**src/rtl/proc_pkg.sv**
```systemverilog
// Shared definitions for the instruction sequencer and its datapath neighbours:
// opcodes, IR field positions and the sequencer state type.
package proc_pkg;

  localparam logic [4:0] OP_MOVSGPR = 5'b00000;
  localparam logic [4:0] OP_MOV     = 5'b00001;
  localparam logic [4:0] OP_ADD     = 5'b00010;
  localparam logic [4:0] OP_SUB     = 5'b00011;
  localparam logic [4:0] OP_MUL     = 5'b00100;
  localparam logic [4:0] OP_HALT    = 5'b11111;

  localparam int OPER_MSB  = 31;
  localparam int OPER_LSB  = 27;
  localparam int RDST_MSB  = 26;
  localparam int RDST_LSB  = 22;
  localparam int RSRC1_MSB = 21;
  localparam int RSRC1_LSB = 17;
  localparam int MODE_BIT  = 16;
  localparam int RSRC2_MSB = 15;
  localparam int RSRC2_LSB = 11;
  localparam int IMM_MSB   = 15;
  localparam int IMM_LSB   = 0;

  typedef enum logic [2:0] {
    ST_IDLE,
    ST_FETCH,
    ST_DECODE,
    ST_EXEC,
    ST_HALT,
    ST_ERROR
  } seq_state_t;

  function automatic logic is_legal_op(input logic [4:0] op);
    return (op == OP_MOVSGPR) || (op == OP_MOV) || (op == OP_ADD) ||
           (op == OP_SUB) || (op == OP_MUL) || (op == OP_HALT);
  endfunction

endpackage

```
**src/rtl/exec_watchdog.sv**
```systemverilog
// Counts consecutive stalled EXEC cycles; o_expired is combinational and fires in the
// stalled cycle that would be the TIMEOUT-th one, so the caller can leave on that edge.
module exec_watchdog #(
  parameter int TIMEOUT = 64
) (
  input  logic i_clk,
  input  logic i_rst_n,
  input  logic i_clr,
  input  logic i_en,
  output logic o_expired
);

  localparam int CNT_W = $clog2(TIMEOUT + 1);

  logic [CNT_W-1:0] r_cnt;

  always_ff @(posedge i_clk) begin
    if (!i_rst_n || i_clr) begin
      r_cnt <= '0;
    end else if (i_en) begin
      r_cnt <= r_cnt + 1'b1;
    end
  end

  assign o_expired = i_en && (r_cnt == CNT_W'(TIMEOUT - 1));

endmodule

```
**src/rtl/instr_sequencer.sv**
```systemverilog
// Fetch/decode/execute controller: 3 cycles minimum per instruction (FETCH, DECODE, EXEC).
// EXEC holds exec_valid and ir until exec_ready; a stall of TIMEOUT cycles aborts to ERROR.
module instr_sequencer
  import proc_pkg::*;
#(
  parameter int ADDR_W  = 8,
  parameter int TIMEOUT = 64
) (
  input  logic              clk,
  input  logic              rst_n,
  input  logic              start,
  output logic              imem_rd_en,
  output logic [ADDR_W-1:0] imem_addr,
  input  logic [31:0]       imem_rdata,
  output logic [31:0]       ir,
  output logic              exec_valid,
  input  logic              exec_ready,
  output logic              busy,
  output logic              halted,
  output logic              err_illegal,
  output logic              err_timeout,
  output logic [15:0]       instr_count
);

  seq_state_t        r_state;
  seq_state_t        w_next;
  logic [ADDR_W-1:0] r_pc;
  logic [31:0]       r_ir;
  logic [15:0]       r_count;
  logic              r_err_ill;
  logic              r_err_to;

  logic       w_launch;
  logic       w_handshake;
  logic       w_expired;
  logic [4:0] w_rd_op;

  assign w_rd_op     = imem_rdata[OPER_MSB:OPER_LSB];
  assign w_launch    = start && ((r_state == ST_IDLE) || (r_state == ST_HALT) ||
                                 (r_state == ST_ERROR));
  assign w_handshake = exec_valid && exec_ready;

  exec_watchdog #(
    .TIMEOUT (TIMEOUT)
  ) u_watchdog (
    .i_clk     (clk),
    .i_rst_n   (rst_n),
    .i_clr     (r_state != ST_EXEC),
    .i_en      ((r_state == ST_EXEC) && !exec_ready),
    .o_expired (w_expired)
  );

  always_ff @(posedge clk) begin
    if (!rst_n) begin
      r_state <= ST_IDLE;
    end else begin
      r_state <= w_next;
    end
  end

  always_comb begin
    w_next     = r_state;
    imem_rd_en = 1'b0;
    exec_valid = 1'b0;
    busy       = 1'b0;
    halted     = 1'b0;
    case (r_state)
      ST_IDLE, ST_HALT, ST_ERROR: begin
        halted = (r_state == ST_HALT);
        if (start) w_next = ST_FETCH;
      end
      ST_FETCH: begin
        imem_rd_en = 1'b1;
        busy       = 1'b1;
        w_next     = ST_DECODE;
      end
      ST_DECODE: begin
        busy = 1'b1;
        if (w_rd_op == OP_HALT)        w_next = ST_HALT;
        else if (!is_legal_op(w_rd_op)) w_next = ST_ERROR;
        else                            w_next = ST_EXEC;
      end
      ST_EXEC: begin
        busy       = 1'b1;
        exec_valid = 1'b1;
        if (exec_ready)     w_next = ST_FETCH;
        else if (w_expired) w_next = ST_ERROR;
      end
      default: w_next = ST_IDLE;
    endcase
  end

  // A restart and a decode can never coincide, so their updates of r_pc do not overlap.
  always_ff @(posedge clk) begin
    if (!rst_n) begin
      r_pc      <= '0;
      r_ir      <= '0;
      r_count   <= '0;
      r_err_ill <= 1'b0;
      r_err_to  <= 1'b0;
    end else begin
      if (w_launch) begin
        r_pc      <= '0;
        r_count   <= '0;
        r_err_ill <= 1'b0;
        r_err_to  <= 1'b0;
      end
      if (r_state == ST_DECODE) begin
        r_ir <= imem_rdata;
        r_pc <= r_pc + ADDR_W'(1);
        if (!is_legal_op(w_rd_op)) r_err_ill <= 1'b1;
      end
      if (w_handshake && (r_count != 16'hFFFF)) begin
        r_count <= r_count + 16'd1;
      end
      if ((r_state == ST_EXEC) && w_expired) begin
        r_err_to <= 1'b1;
      end
    end
  end

  assign imem_addr   = r_pc;
  assign ir          = r_ir;
  assign err_illegal = r_err_ill;
  assign err_timeout = r_err_to;
  assign instr_count = r_count;

endmodule

```
**config.mk**
```make
export PLATFORM = asap7
export DESIGN_NAME = instr_sequencer
export DESIGN_NICKNAME = d
export VERILOG_FILES = /design/src/rtl/proc_pkg.sv /design/src/rtl/exec_watchdog.sv /design/src/rtl/instr_sequencer.sv
export SDC_FILE = /design/constraint.sdc
export NUM_CORES = 1
export LEC_CHECK = 0
export ABC_CLOCK_PERIOD_IN_PS = 302
export BUFFER_PORTS_ARGS = -buffer_cell BUFx2_ASAP7_75t_R
export CAP_MARGIN = 20
export CORE_UTILIZATION = 35
export CORNER = BC
export DETAILED_ROUTE_END_ITERATION = 10
export HOLD_SLACK_MARGIN = 8.0
export PLACE_DENSITY = 0.69
export REMOVE_ABC_BUFFERS = 1
export SYNTH_ARGS = -nofsm -noshare
export SYNTH_HDL_FRONTEND = slang
export SYNTH_SLANG_ARGS = --single-unit
```
**constraint.sdc**
```tcl
# times in ps, capacitances in fF
create_clock -name clk -period 302 [get_ports clk]
set_input_delay 30.2 -clock clk [delete_from_list [all_inputs] [get_ports clk]]
set_output_delay 30.2 -clock clk [all_outputs]
set_load 1 [all_outputs]
```
After elaboration in Yosys (flattened, before gate mapping)
Cells that the tools add are included.

storage, ports and cells
  output and inout port bits = 62
  flip-flop bits (word level) = 68

operators by class
  mux-type cells = 19
  $add $sub $neg = 3
  eq/ne operators = 15
  reduce and logical (&&, ||, !) cells = 24

operators with widths
  cell                                                                     count
  16-bit 2-to-1 mux                                                        2
  16-bit by 1-bit adder with 16-bit output, second input constant          1
  8-bit 2-to-1 mux                                                         2
  16-bit inequality test, second input constant                            1
  3-bit 2-to-1 mux                                                         5
  3-bit case mux with 4 select lines                                       1
  5-bit by 2-bit equality test with 1-bit output, second input constant    2
  1-bit 2-to-1 mux                                                         9
  8-bit by 1-bit adder with 8-bit output, second input constant            1
  1-bit logical OR                                                         8
  7-bit by 1-bit adder with 7-bit output, second input constant            1
  7-bit by 6-bit equality test with 1-bit output, second input constant    1
  3-bit by 2-bit equality test with 1-bit output, second input constant    2
  3-bit equality test, second input constant                               2
  1-bit logical AND                                                        6
  2-bit nonzero test                                                       3
  3-bit OR reduction                                                       2
  5-bit by 1-bit equality test with 1-bit output, second input constant    1
  5-bit by 3-bit equality test with 1-bit output, second input constant    1
  5-bit equality test, second input constant                               1
  5-bit logical NOT                                                        1
  3-bit by 1-bit equality test with 1-bit output, second input constant    1
  3-bit logical NOT                                                        1
  3-bit by 2-bit inequality test with 1-bit output, second input constant  1
  4 further kinds                                                          5

Depth between registers and ports, before layout
Gate-level depths: netlist of the first run.

  depth after elaboration = 9
  depth in mapped cells = 8
  mapped depth without buffers = 5

Modules after synthesis
Synthesis of the first run repeated with hierarchy kept, for this count alone.

second synthesis, totals
  cell total of the unflattened synthesis = 387
  area, all modules = 47.837 um^2

by module, submodules not included
  module           area each (um^2)  cells each  times used
  instr_sequencer  43.317            355         1
  exec_watchdog    4.520             32          1

Worst setup path after synthesis of the first run
OpenSTA, ideal clock, no wires.

  path type = reg2reg
  start = register r_count[2], in the netlist instr_count[2]
  end = register r_count[2], in the netlist instr_count[2]
  data required time = 293.2 ps
  setup slack = 84.9 ps
  cell stages (with the launch flop) = 8
  data arrival time = 208.3 ps
  clock period less this slack = 217.1 ps
  cell sequence = DFFHQNx1 OR4x1 BUFx6f OR5x1 BUFx6f AND3x2 OA211x2 OR3x2

between the ends
  cells in the longest elaborated chain, start to end = 3
  elaborated cells on any way between the ends = 5
  those cells by class = add/sub (1); eq/ne (1); mux (1); reduce/logical (2)

ends and longest elaborated chain
  element                                                                           line                    RTL
  start, declared                                                                   instr_sequencer.sv:29   logic [15:0] r_count;
  start signal, assigned                                                            instr_sequencer.sv:114  r_count <= r_count + 16'd1;
  branches (longest 3 deep; another with 16-bit by 1-bit adder with 16-bit output)  --

Parallel ways; which one is timed is not known.
A chain may end at the register's enable or synchronous reset.

Final worst setup path of the first run
  start = register r_state[2]
  end = register r_state[0]

between the ends
  cells in the longest elaborated chain, start to end = 5
  elaborated cells on any way between the ends = 13
  those cells by class = eq/ne (7); mux (1); reduce/logical (5)

ends and longest elaborated chain
  element                                         line                                          RTL
  start, declared                                 instr_sequencer.sv:25                         seq_state_t r_state;
  start signal, assigned                          instr_sequencer.sv:57                         r_state <= w_next;
  3-bit by 2-bit equality test with 1-bit output  instr_sequencer.sv:49, instr_sequencer.sv:67
  1-bit logical AND                               instr_sequencer.sv:49                         .i_en ((r_state == ST_EXEC) && !exec_ready),
  1-bit logical AND                               exec_watchdog.sv:25                           assign o_expired = i_en && (r_cnt == CNT_W'(TIMEOUT - 1));
  3-bit inequality test (no source line)          --
  2-bit AND reduction (no source line)            --

Several ways; a longest one is shown, not always the timed one.

==> results of run 1 <==
synth_stat cells, drive strengths merged, types with 2 or more instances:
cell	instances	area share
OR2	32	0.060
OA211	38	0.094
OAI22	2	0.0062
DFFHQN	68	0.42
AO32	7	0.017
BUF	25	0.042
NAND2	15	0.028
OR3	15	0.029
AND2	13	0.024
OAI21	8	0.020
AND4	6	0.014
AO21	15	0.028
XNOR2	2	0.0068
OR4	10	0.022
AND3	16	0.030
NOR2	13	0.024
OA21	10	0.022
AOI21	6	0.015
INV	65	0.060
OR5	6	0.015
cell families (layout without fill, tap and decap cells):
logic type | after synthesis | count (layout)
and+or+nand+nor | 129 | 129
DFF | 68 | 68
xor gates and xnor gates | 3 | 3
buffers and inverters | 90 | 188
AOI/OAI and AO/OA | 89 | 89
per-layer routing:
metal	vias to the layer above	GRT usage	wire (µm)
M7	-	0	0
M6	0	0	0
M5	0	0.0379	67
M4	67	0.0260	102
M3	228	0.124	436
M2	1912	0.141	378
M1	1471	-	-
flip-flops by register name, indices dropped and copies added (netlist names):
register	cells
ir	32
instr_count	16
imem_addr	8
u_watchdog.r_cnt	7
r_state	3
err_illegal	1
err_timeout	1
final timing paths:
| check | from | end | slack (ps) | depth (start not counted) |
|---|---|---|---|---|
| worst max register to register | r_state[2] | r_state[0] | 56 | 6 |
| worst min register to register | instr_count[1] | instr_count[1] | 41 | 1 |
| worst max-delay path | r_state[2] | r_state[0] | 56 | 6 |
| worst min-delay path | imem_rdata[27] | ir[27] | 17 | 3 |
critical path, stage by stage (launching register included):
cell      delay (ps)
DFFHQNx1          58
INVx1             28
OR3x1             54
BUFx6f            32
NOR2x1            12
OA222x2           25
OA211x2           18
metrics by stage:
step	instance area, µm²	instances
CTS	57.5	561
global placement	55.2	539
floorplan	45.3	354
finish	57.5	561
global route	57.5	561
detailed placement	55.2	539
layout make-up:
cell class	instances	area share
clock buffer	14	0.0301
clock inverter	2	0.00253
inverter	65	0.0494
multi-input combinational	221	0.393
sequential	68	0.345
tap	84	0.0426
timing repair buffer	107	0.138
power by group through the flow:
stage               Combinational (mW)  Sequential [mW]  Clock (mW)
finish                           0.247            0.424       0.268
global route                     0.261            0.426       0.283
CTS                              0.249            0.424       0.272
detailed placement               0.247            0.437           0
global placement                 0.245            0.437           0
floorplan                        0.173            0.435           0
repair_timing:
| action | 4_1_cts | 5_1_grt |
|---|---|---|
| setup endpoints to repair | 0 | 0 |
| endpoints found under the hold margin | 6 | 0 |
| hold buffers | 6 | 0 |
==> impl_metrics.json, run 1 <==
{
  "final_layout_size_suffix_gt1_frac": 0.478,
  "vias_per_cell": 6.56,
  "cts_resized": 0,
  "yosys_register_bits": 68,
  "portBuffers": 97,
  "cts_buffers": 9,
  "num_vias": 3678,
  "synth_xor_area_frac": 0.0102,
  "worstSkewPairLatency_ps": 47,
  "die-area_um2": 186,
  "design.core.area_um2": 131,
  "clk_pin_slew_ps": 17,
  "max_freq_ghz": 4.07,
  "detail_route.drc_violations": 0,
  "p_clk_frac": 0.285,
  "crit_fanout": 31,
  "p_sw_frac": 0.283,
  "critical_path_required_ps": 342,
  "status": "complete, no violations",
  "place.gp.congestion": 0.560,
  "h-tree-depth": 3,
  "nFillCells": 682,
  "ir_worst_vdd_mv": 4.28,
  "worst_slew_pin_slew_ps": 86.5,
  "cp.arrival_ps": 286,
  "critPathLaunchType": "flop",
  "ant_nets": 0,
  "fin_crit_sh": 0.814,
  "setup_viol": 0,
  "synth-compound-area-share": 0.214,
  "cts_sinks": 68,
  "dpl.hpwl_um": 728,
  "grt_util_all_layers": 0.0666,
  "final_common_cell": "BUFx2",
  "hold_viol_final": 0,
  "fin_crit_ps": 246,
  "grt_max_degree": 51,
  "drt_iter0_markers": 72,
  "grt_pass1_wl_um": 1570,
  "syn_area_um2": 47.3,
  "grt_overflow": 0,
  "yosysWarnings": 1,
  "area_growth_pct": 21.7,
  "hold_path_class": "input port to flop",
  "antenna_cells": 0,
  "multi_input_area_um2": 22.6,
  "die_h_um": 13.6,
  "regArea_um2": 19.8,
  "p_leak_nw": 37.4,
  "power.total_mw": 0.939,
  "p_int_mw": 0.673,
  "power_density_nw_per_um2": 16300,
  "clockRootBuffer": "BUFx4",
  "critical_path_class": "flop to flop",
  "clockBufferDepth": 2,
  "setup_tns_ps": 0,
  "fin_util": 0.439,
  "seq_power_share": 0.452,
  "synth-seq-area-share": 0.419,
  "io_pins": 98,
  "synth_comb_area_leader": "simple AND/OR/NAND/NOR gates",
  "slew_headroom": 0.730,
  "dr.pass1.iters": 4,
  "routed_wl_um": 984,
  "num_rows": 42,
  "whs_ps": 16.6,
  "pwr-share-comb": 0.263,
  "slew_violations": 0,
  "first_global_vias": 3472,
  "post-cts-setup-buffers": 0,
  "worst_clock_skew_ps": 2.65,
  "rsz0062_at_grt": "false",
  "endpoint_kind": "flop",
  "routedWlPerCell_um": 1.75,
  "die_x_um": 13.6,
  "floorplan.initialDensity": 0.361,
  "final_nets": 508,
  "avgSynthCellArea_um2": 0.125,
  "yosysUniqueCellTypes": 35,
  "switchingPower_mw": 0.266,
  "place_ws_ps": 55.2,
  "synthFlopType": "DFFHQNx1",
  "synth-simple-area-share": 0.254,
  "final_cell_mix": "BUFx2 (103), DFFHQNx1 (68), INVx1 (65)",
  "fin_ws_ps": 56.2,
  "netlist_instances": 379,
  "synth_fa_ha_area_frac": 0,
  "async_flop_share": 0,
  "maxCapViolCount": 0,
  "cts_tree": "done"
}
(Power assumes the default switching activity.)
==> run 2: changes to the inputs <==
--- a/config.mk
+++ b/config.mk
@@ -5,14 +5,15 @@
 export SDC_FILE = /design/constraint.sdc
 export NUM_CORES = 1
 export LEC_CHECK = 0
-export ABC_CLOCK_PERIOD_IN_PS = 302
+export ABC_AREA = 1
+export ABC_CLOCK_PERIOD_IN_PS = 200
 export BUFFER_PORTS_ARGS = -buffer_cell BUFx2_ASAP7_75t_R
 export CAP_MARGIN = 20
 export CORE_UTILIZATION = 35
 export CORNER = BC
 export DETAILED_ROUTE_END_ITERATION = 10
 export HOLD_SLACK_MARGIN = 8.0
-export PLACE_DENSITY = 0.69
+export PLACE_DENSITY = 0.7
 export REMOVE_ABC_BUFFERS = 1
 export SYNTH_ARGS = -nofsm -noshare
 export SYNTH_HDL_FRONTEND = slang
==> constraint.sdc (replaced) <==
# times in ps, capacitances in fF
create_clock -name clk -period 200 [get_ports clk]
set_input_delay 20 -clock clk [delete_from_list [all_inputs] [get_ports clk]]
set_output_delay 20 -clock clk [all_outputs]
set_load 1 [all_outputs]
==> run 2 against run 1 <==
Flip-flop and latch count is the same. Via count rose by 16%. Worst hold slack lost 5.7 ps. Synthesized cell count increased by 16%. Utilization grew 3.3 points. Global-route usage grew 0.54 points. First-iteration DRC count shrank 43%. Setup slack worse by 50 ps. Area after synthesis is 12% higher.
==> impl_metrics.json, run 2 <==
{
  "status": "complete, no violations",
  "yosysUniqueCellTypes": 24,
  "cts_sinks": 68,
  "endpoint_kind": "flop",
  "max_freq_ghz": 5.17,
  "layout.cells.non_filler": 718,
  "yosysWarnings": 1,
  "dp_cells": 617,
  "detail_route.drc_violations": 0,
  "synth_common_cells": "INVx1 (75), OA21x2 (71), DFFHQNx1 (68), NAND2x1 (52), NOR2x1 (39)",
  "setup_tns_ps": 0,
  "post-cts-setup-buffers": 0,
  "ir_worst_vdd_mv": 5.32,
  "routed_wl_um": 1180,
  "final_cell_mix": "BUFx2 (182), INVx1 (75), OA21x2 (71)",
  "p_leak_nw": 44.7,
  "critical-path-top-delay-family": "buffers and inverters",
  "die_h_um": 14.3,
  "largest_register_ffs": 32,
  "crit_fanout": 32,
  "area_growth_pct": 33.2,
  "critPathLaunch": "r_state[1]",
  "worst_slew_pin_slew_ps": 92.7,
  "maxCapViolCount": 0,
  "vias_per_cell": 5.93,
  "crit_buf_inv": 3,
  "critical_path_class": "flop to flop",
  "synth_most_common_cell": "INVx1",
  "design.core.area_um2": 149,
  "whs_ps": 10.9,
  "yosys_register_bits": 68,
  "critPathLaunchType": "flop",
  "fin_crit_ps": 193,
  "final_layout_size_suffix_gt1_frac": 0.500,
  "async_flop_share": 0,
  "avgSynthCellArea_um2": 0.120,
  "dr.pass1.iters": 4,
  "synth_area_leader_cell": "DFFHQNx1",
  "max_stage_delay_ps": 47,
  "grt_util_all_layers": 0.0721,
  "cts_tree": "done",
  "h-tree-depth": 3,
  "synthFlopType": "DFFHQNx1",
  "floorplan.initialDensity": 0.355,
  "place.gp.congestion": 0.543,
  "io_pins": 98,
  "syn_area_um2": 52.8,
  "routedWlPerCell_um": 1.65,
  "die-area_um2": 204,
  "grt_pass1_wl_um": 1900,
  "fin_crit_sh": 0.967,
  "setup_viol": 0,
  "rsz0062_at_grt": "false",
  "cp_cell_sequence": "INVx2, AND3x1, INVx1, BUFx3, OA21x2",
  "num_rows": 45,
  "clockRootBuffer": "BUFx4",
  "drt_iter0_markers": 41,
  "hold_path_class": "input port to flop",
  "place_ws_ps": 7.79,
  "ant_nets": 0,
  "cp.arrival_ps": 240,
  "worstSkewPairLatency_ps": 47,
  "final_nets": 659,
  "power_density_nw_per_um2": 21900,
  "first_global_vias": 4240,
  "ys_top_cells_by_area": "DFFHQNx1 (38%), OA21x2 (14%), NAND2x1 (8.6%), AOI21x1 (7.3%), NOR2x1 (6.5%)",
  "synth_top_area_frac": 0.375,
  "clk_pin_slew_ps": 18,
  "die_x_um": 14.3,
  "final_area_um2": 70.4,
  "synth-seq-area-share": 0.375,
  "worst_clock_skew_ps": 2.91,
  "grt_overflow": 0,
  "dpl.hpwl_um": 835,
  "worst_path_max_delay_cell": "DFFHQNx1",
  "worstReg2RegStart": "r_state[1]",
  "critical_path_required_ps": 246,
  "netlist_instances": 441,
  "hold_start": "imem_rdata[17]",
  "final_common_cell": "BUFx2",
  "portBuffers": 97,
  "hold_viol_final": 0,
  "place_area_um2": 61.7,
  "antenna_cells": 0,
  "slew_violations": 0,
  "cts_buffers": 9,
  "clockBufferDepth": 2,
  "grt_max_degree": 43,
  "slew_headroom": 0.710,
  "fin_ws_ps": 6.52,
  "num_vias": 4256,
  "nFillCells": 735
}
## run 2: changes by cell type in the layout (fill, tap and decap cells not counted), moves of 8 or more
cell | previous run | this run
AOI21x1 | 6 | 33
BUFx2 | 103 | 182
INVx1 | 65 | 75
NAND2x1 | 15 | 52
NAND2x2 | 0 | 8
NOR2x1 | 13 | 39
OA211x2 | 38 | 1
OA21x2 | 10 | 71
OR2x2 | 31 | 1
OR3x1 | 12 | 0
## run 2: final timing paths
kind / depth (start not counted) / endpoint / slack [ps]
max: 5 / ir[15] / 7
min: 4 / ir[17] / 11
max reg2reg: 5 / ir[15] / 7
min reg2reg: 1 / imem_addr[5] / 38
## run 2: timing repair
item / CTS / global route
hold buffers: 79 / 6
setup endpoints to repair: 0 / 3
gates resized for setup: 0 / 2
hold endpoints to repair: 35 / 6
## run 2: cell type report
class / count / area [µm²] / share of cell area
clock buffer: 11 / 1.79 / 0.0255
tap: 90 / 2.62 / 0.0373
inverter: 80 / 3.57 / 0.0507
multi-input combinational: 275 / 27.8 / 0.395
clock inverter: 5 / 0.642 / 0.00911
timing repair buffer: 189 / 14.1 / 0.200
sequential: 68 / 19.9 / 0.282
## run 2: cells by family after synthesis
kind of cell | count (synthesis) | share of synthesized area
AO/OA/AOI/OAI | 133 | 0.267
XOR/XNOR | 2 | 0.00607
buffers and inverters | 98 | 0.0988
flip-flops | 68 | 0.375
AND/OR/NAND/NOR | 140 | 0.253
## run 2: stage by stage
stage / power (mW) / util
after floorplan: 0.933 / -
after global placement: 1.05 / 0.414
after detailed placement: 1.05 / 0.414
after CTS: 1.54 / 0.470
after global routing: 1.58 / 0.473
final: 1.54 / 0.473
## run 2: per-layer routing
layer / routed length (µm) / track usage
M7: 0 / 0
M3: 597 / 0.146
M6: 0 / 0
M4: 54 / 0.0151
M5: 96 / 0.0480
M2: 436 / 0.143
## run 2: worst reg2reg max path: stages, from the launching register on
cell      delay, ps
DFFHQNx1         47
INVx2            17
AND3x1           25
INVx1            25
BUFx3            41
OA21x2           37
## run 2: power by group
part	switching [mW]	total, mW	internal, mW
registers	0.0261	0.631	0.605
clock network	0.213	0.470	0.256
logic	0.219	0.443	0.225
==> run 3: changes to the inputs <==
--- a/config.mk
+++ b/config.mk
@@ -6,14 +6,14 @@
 export NUM_CORES = 1
 export LEC_CHECK = 0
 export ABC_AREA = 1
-export ABC_CLOCK_PERIOD_IN_PS = 200
+export ABC_CLOCK_PERIOD_IN_PS = 221
 export BUFFER_PORTS_ARGS = -buffer_cell BUFx2_ASAP7_75t_R
 export CAP_MARGIN = 20
-export CORE_UTILIZATION = 35
+export CORE_UTILIZATION = 50
 export CORNER = BC
 export DETAILED_ROUTE_END_ITERATION = 10
 export HOLD_SLACK_MARGIN = 8.0
-export PLACE_DENSITY = 0.7
+export PLACE_DENSITY = 0.87
 export REMOVE_ABC_BUFFERS = 1
 export SYNTH_ARGS = -nofsm -noshare
 export SYNTH_HDL_FRONTEND = slang
==> constraint.sdc (replaced) <==
# times in ps, capacitances in fF
create_clock -name clk -period 221 [get_ports clk]
set_input_delay 22.1 -clock clk [delete_from_list [all_inputs] [get_ports clk]]
set_output_delay 22.1 -clock clk [all_outputs]
set_load 1 [all_outputs]
==> run 3 against run 2 <==
Register-to-register slack gained 14 ps. Non-clock buffer count down 19. Via count is 0.14% higher. Global-route usage is 2.6 points higher. Critical path depth grew 2. Clock power decreased by 41%.
==> impl_metrics.json, run 3 (synthesized netlist as in run 2, its figures left out) <==
{
  "area_growth_pct": 27.3,
  "clk_pin_slew_ps": 27,
  "clockRootBuffer": "BUFx2",
  "clockBufferDepth": 2,
  "cts_sinks": 68,
  "status": "complete, no violations",
  "worst_clock_skew_ps": 4.52,
  "final_nets": 640,
  "critPathLaunchType": "flop",
  "die_x_um": 12.3,
  "first_global_vias": 4283,
  "layout.cells.non_filler": 681,
  "crit_fanout": 10,
  "cp.arrival_ps": 233,
  "largest_register_ffs": 32,
  "fin_crit_sh": 0.907,
  "design.core.area_um2": 102,
  "dr.pass1.iters": 4,
  "io_pins": 98,
  "cts_tree": "done",
  "worstReg2RegStart": "r_state[0]",
  "fin_crit_ps": 200,
  "fin_ws_ps": 20.7,
  "ir_worst_vdd_mv": 6.57,
  "slew_headroom": 0.624,
  "final_common_cell": "BUFx2",
  "endpoint_kind": "flop",
  "max_freq_ghz": 4.99,
  "setup_viol": 0,
  "die-area_um2": 151,
  "floorplan.initialDensity": 0.518,
  "worst_slew_pin_slew_ps": 120,
  "routedWlPerCell_um": 1.71,
  "critPathLaunch": "r_state[0]",
  "r2r_slack_ps": 21,
  "final_cell_mix": "BUFx2 (172), INVx1 (75), OA21x2 (71)",
  "grt_max_degree": 43,
  "p_leak_nw": 42.7,
  "final_layout_size_suffix_gt1_frac": 0.479,
  "hold_viol_final": 0,
  "die_h_um": 12.3,
  "rsz0062_at_grt": "false",
  "grt_util_all_layers": 0.0982,
  "critical_path_required_ps": 254,
  "place_ws_ps": 26.7,
  "maxCapViolCount": 0,
  "vias_per_cell": 6.26,
  "cts_buffers": 9,
  "routed_wl_um": 1160,
  "antenna_cells": 0,
  "worstRegToRegCells": 7,
  "num_vias": 4262,
  "drt_iter0_markers": 95,
  "reg2reg_to": "instr_count[11]",
  "portBuffers": 97,
  "detail_route.drc_violations": 0,
  "setup_tns_ps": 0,
  "dp_cells": 602,
  "dpl.hpwl_um": 799,
  "num_rows": 37,
  "grt_overflow": 0,
  "cp-endpoint": "instr_count[11]",
  "ant_nets": 0,
  "place.gp.congestion": 0.532,
  "critical_path_class": "flop to flop",
  "h-tree-depth": 3,
  "grt_pass1_wl_um": 1910,
  "hold_path_class": "input port to flop",
  "worstSkewPairLatency_ps": 46,
  "power_density_nw_per_um2": 18500,
  "slew_violations": 0,
  "whs_ps": 11.2,
  "nFillCells": 517
}
## run 3: what timing repair did
action	CTS	global route
gates resized for setup	0	0
endpoints found under the setup margin	0	0
setup buffers	0	0
hold buffers	65	0
hold endpoints to repair	34	0
## run 3: layer usage
layer  up-vias  global-route usage  wire length [µm]
M7           -                   0                 0
M6           0                   0                 0
M5           0              0.0454                74
M4          88              0.0274                86
M3         249               0.215               608
M2        2212               0.189               394
M1        1713                   -                 -
## run 3: power by group
| part | internal, mW | total [mW] | switching [mW] |
|---|---|---|---|
| combinational | 0.200 | 0.400 | 0.200 |
| clock | 0.114 | 0.278 | 0.163 |
| sequential | 0.545 | 0.569 | 0.0240 |
## run 3: metrics by stage
step	area (µm²)	total power, mW	utilization
after global placement	61.2	0.951	0.601
after global routing	67.2	1.28	0.660
after detailed placement	61.2	0.956	0.601
after CTS	67.2	1.24	0.660
final	67.2	1.25	0.660
after floorplan	51.2	0.845	-
## run 3: worst min-delay path by stage
stage                    from      endpoint  cells past startpoint
6_report       imem_rdata[24]        ir[24]                      4
5_1_grt        imem_rdata[10]        ir[10]                      4
4_1_cts        imem_rdata[24]        ir[24]                      4
3_5_place_dp     imem_addr[5]  imem_addr[5]                      1
3_3_place_gp     imem_addr[5]  imem_addr[5]                      1
2_1_floorplan           rst_n    r_state[0]                      2
## run 3: worst max-delay path: stages (launching register included)
cell and delay, ps:
DFFHQNx1 59, INVx2 15, AND3x1 34, NAND2x2 12, AOI21x1 14, BUFx3 26
OAI21x1 14, AOI21x1 9
## run 3: final cells by class
cell class                 instances  area, µm²  area share
clock buffer                      13       1.20      0.0178
clock inverter                     1     0.0729     0.00108
inverter                          80       3.57      0.0531
multi-input combinational        275       27.8       0.413
sequential                        68       19.8       0.295
tap                               74       2.16      0.0321
timing repair buffer             170       12.6       0.188
